<file path="src/rtl/memoria_dados_sinc.sv">
// rtl/memoria_dados_sinc.sv - synchronous data memory with registered read and post-reset clear sweep
// Optional stored parity bit enabled by MEMORIA_DADOS_PARIDADE_EN.
module memoria_dados_sinc #(
    parameter int LARGURA      = 8,
    parameter int PROFUNDIDADE = 24,
    parameter int LARG_END     = 8
) (
    input  logic                clk,
    input  logic                reset,
    input  logic [LARG_END-1:0] endereco,
    input  logic [LARGURA-1:0]  dado,
    input  logic                EscrMemo,
    input  logic                LerMemo,
`ifdef MEMORIA_DADOS_PARIDADE_EN
    input  logic                forcaErroParidade,
`endif
    output logic [LARGURA-1:0]  dadoLido,
    output logic                dadoValido,
    output logic                ocupado,
    output logic                erroEndereco
`ifdef MEMORIA_DADOS_PARIDADE_EN
    ,
    output logic                erroParidade
`endif
);

`ifdef MEMORIA_DADOS_PARIDADE_EN
    localparam int LARG_PALAVRA = LARGURA + 1;
`else
    localparam int LARG_PALAVRA = LARGURA;
`endif
    localparam int LARG_IDX = (PROFUNDIDADE > 1) ? $clog2(PROFUNDIDADE) : 1;
    localparam logic [LARG_END:0]   PROF_L = (LARG_END+1)'(PROFUNDIDADE);
    localparam logic [LARG_END-1:0] ULTIMO = LARG_END'(PROFUNDIDADE - 1);

    typedef enum logic {LIMPANDO, PRONTO} estado_t;

    estado_t                 estado, prox_estado;
    logic [LARG_END-1:0]     cont;
    logic [LARG_PALAVRA-1:0] memo [PROFUNDIDADE];
    logic [LARG_PALAVRA-1:0] palavra_escrita;
    logic [LARG_PALAVRA-1:0] palavra_lida;
    logic [LARG_IDX-1:0]     idx;
    logic [LARG_IDX-1:0]     idx_cont;
    logic                    em_faixa;

    assign em_faixa = ({1'b0, endereco} < PROF_L);
    assign idx      = endereco[LARG_IDX-1:0];
    assign idx_cont = cont[LARG_IDX-1:0];
    assign ocupado  = (estado == LIMPANDO);
    assign palavra_lida = memo[idx];

`ifdef MEMORIA_DADOS_PARIDADE_EN
    // Even parity over the data; the test hook flips it to plant a fault.
    assign palavra_escrita = {(^dado) ^ forcaErroParidade, dado};
`else
    assign palavra_escrita = dado;
`endif

    always_ff @(posedge clk) begin
        if (reset) begin
            estado <= LIMPANDO;
        end else begin
            estado <= prox_estado;
        end
    end

    always_comb begin
        prox_estado = estado;
        if (estado == LIMPANDO && cont == ULTIMO) begin
            prox_estado = PRONTO;
        end
    end

    always_ff @(posedge clk) begin
        if (reset) begin
            cont <= '0;
        end else if (estado == LIMPANDO) begin
            cont <= cont + 1'b1;
        end
    end

    // Storage has no reset of its own; the sweep zeroes it one word per cycle.
    always_ff @(posedge clk) begin
        if (!reset) begin
            if (estado == LIMPANDO) begin
                memo[idx_cont] <= '0;
            end else if (EscrMemo && em_faixa) begin
                memo[idx] <= palavra_escrita;
            end
        end
    end

    always_ff @(posedge clk) begin
        if (reset) begin
            dadoLido     <= '0;
            dadoValido   <= 1'b0;
            erroEndereco <= 1'b0;
`ifdef MEMORIA_DADOS_PARIDADE_EN
            erroParidade <= 1'b0;
`endif
        end else begin
            dadoValido   <= 1'b0;
            erroEndereco <= 1'b0;
`ifdef MEMORIA_DADOS_PARIDADE_EN
            erroParidade <= 1'b0;
`endif
            if (estado == PRONTO) begin
                if (EscrMemo) begin
                    erroEndereco <= !em_faixa;
                end else if (LerMemo) begin
                    dadoValido   <= 1'b1;
                    erroEndereco <= !em_faixa;
                    if (em_faixa) begin
                        dadoLido <= palavra_lida[LARGURA-1:0];
`ifdef MEMORIA_DADOS_PARIDADE_EN
                        erroParidade <= ^palavra_lida;
`endif
                    end else begin
                        dadoLido <= '0;
                    end
                end
            end
        end
    end

endmodule

</file>
<file path="config.mk">
export PLATFORM = ihp-sg13g2
export DESIGN_NAME = memoria_dados_sinc
export DESIGN_NICKNAME = d
export VERILOG_FILES = /design/src/rtl/memoria_dados_sinc.sv
export SDC_FILE = /design/constraint.sdc
export NUM_CORES = 1
export LEC_CHECK = 0
export BUFFER_PORTS_ARGS = -buffer_cell sg13g2_buf_2
export CORE_UTILIZATION = 45
export DETAILED_ROUTE_END_ITERATION = 12
export GPL_TIMING_DRIVEN = 0
export SYNTH_ARGS = -nofsm -noshare
export SYNTH_HDL_FRONTEND = slang
export SYNTH_SLANG_ARGS = --single-unit
export TNS_END_PERCENT = 100
</file>
<file path="constraint.sdc">
create_clock -name clk -period 4.75 [get_ports clk]
set_clock_uncertainty 0.15 [all_clocks]
set_input_delay 0 -clock clk [delete_from_list [all_inputs] [get_ports clk]]
set_output_delay 0 -clock clk [all_outputs]
set_load 0.005 [all_outputs]
</file>
# --- After elaboration in Yosys (flattened, before gate mapping) ---
# Memories as Yosys holds them, arrays and structs flattened.
# Index checks and enable logic that the tools add are counted.
totals:
  mem_count: 1
  ram_bits: 192
  ff_bits: 19
  elab_cells: 32
mem_list:
  columns: ["name", "depth", "word_bits", "rd", "rd_clocked_by_memory_dff", "write_ports", "line_no", "rtl"]
  rows:
  - ["memo", 24, 8, 1, 0, 1, "40", "logic [LARG_PALAVRA-1:0] memo [PROFUNDIDADE];"]
op_classes:
  bitwise: 2
  n_mux: 14
  n_lt_le_gt_ge: 1
  add_sub_neg: 1
  n_eq_ne: 1
  n_reduce_logical: 7
ops:
  columns: ["op", "count"]
  rows:
  - ["$mux 8", 2]
  - ["$mux 1", 11]
  - ["$add 8x1->8 const B", 1]
  - ["$eq 8x5->1 const B", 1]
  - ["$lt 8x5->1 const B", 1]
  - ["$reduce_or 8->1", 1]
  - ["$mux 5", 1]
  - ["$reduce_and 3->1", 1]
  - ["$reduce_or 3->1", 1]
  - ["$logic_and 1x1->1", 2]
  - ["$not 1->1", 2]
  - ["$reduce_or 2->1", 1]
  - ["$logic_not 1->1", 1]

# --- Depth between registers and ports, before layout ---
depth:
  depth_word: 8
  ltp_mapped: 9

# --- Worst setup path before layout ---
# OpenSTA, ideal clock, no wires.
synth_timing:
  kind: "flip-flop to flip-flop"
  from: "register estado"
  to: "memory memo[16][0] in the netlist's numbering"
  setup_time_ns: 0.122
  t_arrival_ns: 1.223
  synth_period_minus_slack_ns: 1.495
  path_buffers: 4
  stages_incl_launch_ff: 10
  path_slack_ns: 3.255
  path_cell_list: "dfrbpq_1 buf_8 nand3b_1 buf_4 nor3_2 buf_8 mux2_2 nor2_1 buf_8 mux2_1"
synth_between:
  elab_chain_len: 5
  word_cells_on_any_way: 10
synth_rtl:
  columns: ["item", "line_no", "rtl"]
  rows:
  - ["from (decl)", "38", "estado_t estado, prox_estado;"]
  - ["from (signal assigned)", "64", "estado <= prox_estado;"]
  - ["$mux 1", "86", "if (estado == LIMPANDO) begin"]
  - ["$mux 1", "85", "if (!reset) begin"]
  - ["$mux 1 (not written as such)", "89", "memo[idx] <= palavra_escrita;"]
  - ["$reduce_or 8->1 (no line)", null, null]
  - ["$mux 8 (no line), or another cell as far along", null, null]
  - ["to (decl)", "40", null]
# Parallel ways exist; a longest one is shown, timed or not.

# --- Final worst setup path ---
layout_timing:
  from: "input port endereco[2]"
  to: "register dadoLido[4]"
layout_between:
  elab_chain_len: 2
  word_cells_on_any_way: 3
layout_rtl:
  columns: ["item", "line_no", "rtl"]
  rows:
  - ["from (decl)", "10", "input logic [LARG_END-1:0] endereco,"]
  - ["$mem_v2 24x8 / $lt 8x5->1 (equally long branches)", null, null]
  - ["$mux 8 (*)", "114", "if (em_faixa) begin"]
  - ["to (signal assigned)", "115", "dadoLido <= palavra_lida[LARGURA-1:0];"]
  - ["to (decl)", "17", "output logic [LARGURA-1:0] dadoLido,"]
# Mark *: on every way between the ends. The rest lies on a longest branch, timed or not.
# A chain may end at the register's enable or synchronous reset.

==> reports/metrics.yaml <==
reg2reg_depth: 11
worstPathMaxFanout: 8
period_needed_ns: 2.07
clock-sinks: 211
cts-root-buf: "buf_8"
top_layer_used: "Metal4"
drtIter0Drc: 265
grt_overflow_total: 0
cts_buffer_depth: 3
synth_area_leaders: "dfrbpq_1, mux2_1, mux4_1, buf_8, nor2_1"
multi_input_area_mm2: 0.00729
synth_top_area_cell: "dfrbpq_1"
slew_violations: 0
initial_core_util_pct: 46.1
io_pins: 31
antenna_found_initial: 0
postSynthCellCount: 788
synth_warnings: 1
regToRegSetupSlack_ns: 2.86
drv_fanout: 0
timing.hold.ws_ns: 0.163
cp-start-kind: "primary input"
max-vdd-ir-drop_v: 0.00232
layout_setup_ws_ns: 2.68
fp.dieW_um: 240
core_mm2: 0.0410
grt_pass1_vias: 7063
die-area_mm2: 0.0575
yosys.area.top_type_share_pct: 54.8
setup_tns_ns: 0
placed_area_mm2: 0.0209
drive_above_1_share_pct: 12.4
max-slew-margin-rel_pct: 79.0
crit_end: "dadoLido[4]"
syn_area_per_cell_um2: 23.9
netlist_area_mm2: 0.0189
die_height_um: 240
port_buffers: 24
place_inst: 1060
end_kind: "flip-flop"
criticalPathCategory: "primary input to flip-flop"
place_ws_ns: 2.48
hp-class: "flip-flop to flip-flop"
place_congestion: 0.448
drt-metal2-wl_mm: 18.5
nFillCells: 2110
hp-start: "memo[4][1]"
nNetsFinal: 1127
crit_required_ns: 4.78
ys_types: 30
tap_cells: 0
clkLatencyLatePin_ns: 0.30
htreeDepth: 2
ys_ff_latch: 211
status: "completed"
r2r-start: "estado"
rows: 53
ctsResizeCount: 0
vias_per_cell: 5.82
fin_util_pct: 55.0
worstMarginPinSlew_ns: 0.528
cts_tree: "done"
drv_cap: 0
synth-main-ff-cell: "dfrbpq_1"
min_period_over_period_pct: 43.6
seqCellArea_mm2: 0.0103
grt_usage_pct: 8.24
wl_mm: 35.6
firstDrtPassIters: 4
total_power_mw: 4.04
power.leakage_nw: 1310
grt_max_degree: 9
cts_buffers: 32
area_delta_synth_final_pct: 19.4
dp_hpwl_mm: 26.8
seq_area_frac_synth_pct: 54.8
cp.arrival_ns: 2.10
final_antenna_net_count: 0
routed-wl-metal3_mm: 16.6
reg2reg_to: "memo[20][7]"
final_area_mm2: 0.0225
cellPowerDensity_mw_per_mm2: 179
max_freq_mhz: 483
finalHoldViolCount: 0
finalSetupViolations: 0
synth_commonest_cells: "mux2_1, dfrbpq_1, nor2_1, buf_2, buf_8"
grt_pass1_wl_mm: 53.3
grt_setup_unrepaired: "false"
wl_metal4_um: 494
wl_per_cell_um: 32.2
stdcell_count: 1107
clk_pin_slew_ns: 0.03
yosysMostFrequentCell: "mux2_1"
critPathLaunch: "endereco[2]"
drc: 0
num_vias: 6443
antenna_cells_inserted: 0
-- routing by layer --
metal	track usage, %	vias to the layer above
Metal5	0	-
Metal4	0	0
Metal3	14.0	72
Metal2	19.5	2960
Metal1	-	3411
-- worst min path at each step --
stage | endpoint | slack, ns | depth (start not counted)
floorplan | erroEndereco | -0.04 | 2
global placement | erroEndereco | 0.04 | 3
detailed placement | erroEndereco | 0.04 | 3
CTS | memo[16][3] | 0.17 | 1
global route | memo[16][3] | 0.17 | 1
finish | memo[4][1] | 0.16 | 1
-- cell usage in the layout, fill, tap and decap left out, types with 18 or more instances in the layout --
cell	n
mux2_1	250
dfrbpq_1	211
tiehi	211
nor2_1	78
buf_2	64
buf_1	52
buf_8	30
buf_16	29
mux4_1	20
or2_1	18
-- worst max-delay path, cell delays in order --
cell and delay (ns):
buf_2 0.08, buf_4 0.10, buf_1 0.23, buf_4 0.19, buf_1 0.32, mux4_1 0.32
a221oi_1 0.25, or2_1 0.13, a221oi_1 0.07, dlygate4sd3_1 0.41
-- flip-flops by register name, summed over array words and instances, names as in the netlist --
register      count
cont              8
dadoLido          8
dadoValido        1
erroEndereco      1
estado            1
memo            192
-- logic make-up (layout without fill, tap and decap cells) --
kind of cell,after synthesis,after routing,synth area share (%)
xor gates and xnor gates,7,7,0.539
DFF,211,211,54.8
muxes,272,272,28.3
and+or+nand+nor,161,161,7.30
AOI/OAI and AO/OA,40,40,2.53
other,1,211,0.0385
buffers and inverters,96,205,6.51
-- timing repair --
item,in CTS,in global routing
setup endpoints to repair,0,0
hold buffers,13,0
setup buffers,0,0
endpoints found under the hold margin,34,0
-- cell type report --
type	instances	share of cell area (%)
flip-flops and latches	211	45.9
multi-input cells	480	32.4
tie cells	211	6.80
clock buffers	34	6.36
plain buffers	88	5.26
repair buffers	75	3.13
inverters	8	0.193
-- power breakdown --
| group | total, mW | internal [mW] | switching, mW |
|---|---|---|---|
| logic | 0.155 | 0.0711 | 0.0839 |
| registers | 2.41 | 2.41 | 0.000674 |
| clock network | 1.48 | 0.959 | 0.517 |
| total | 4.04 | 3.44 | 0.601 |
(Power assumes the default switching activity.)
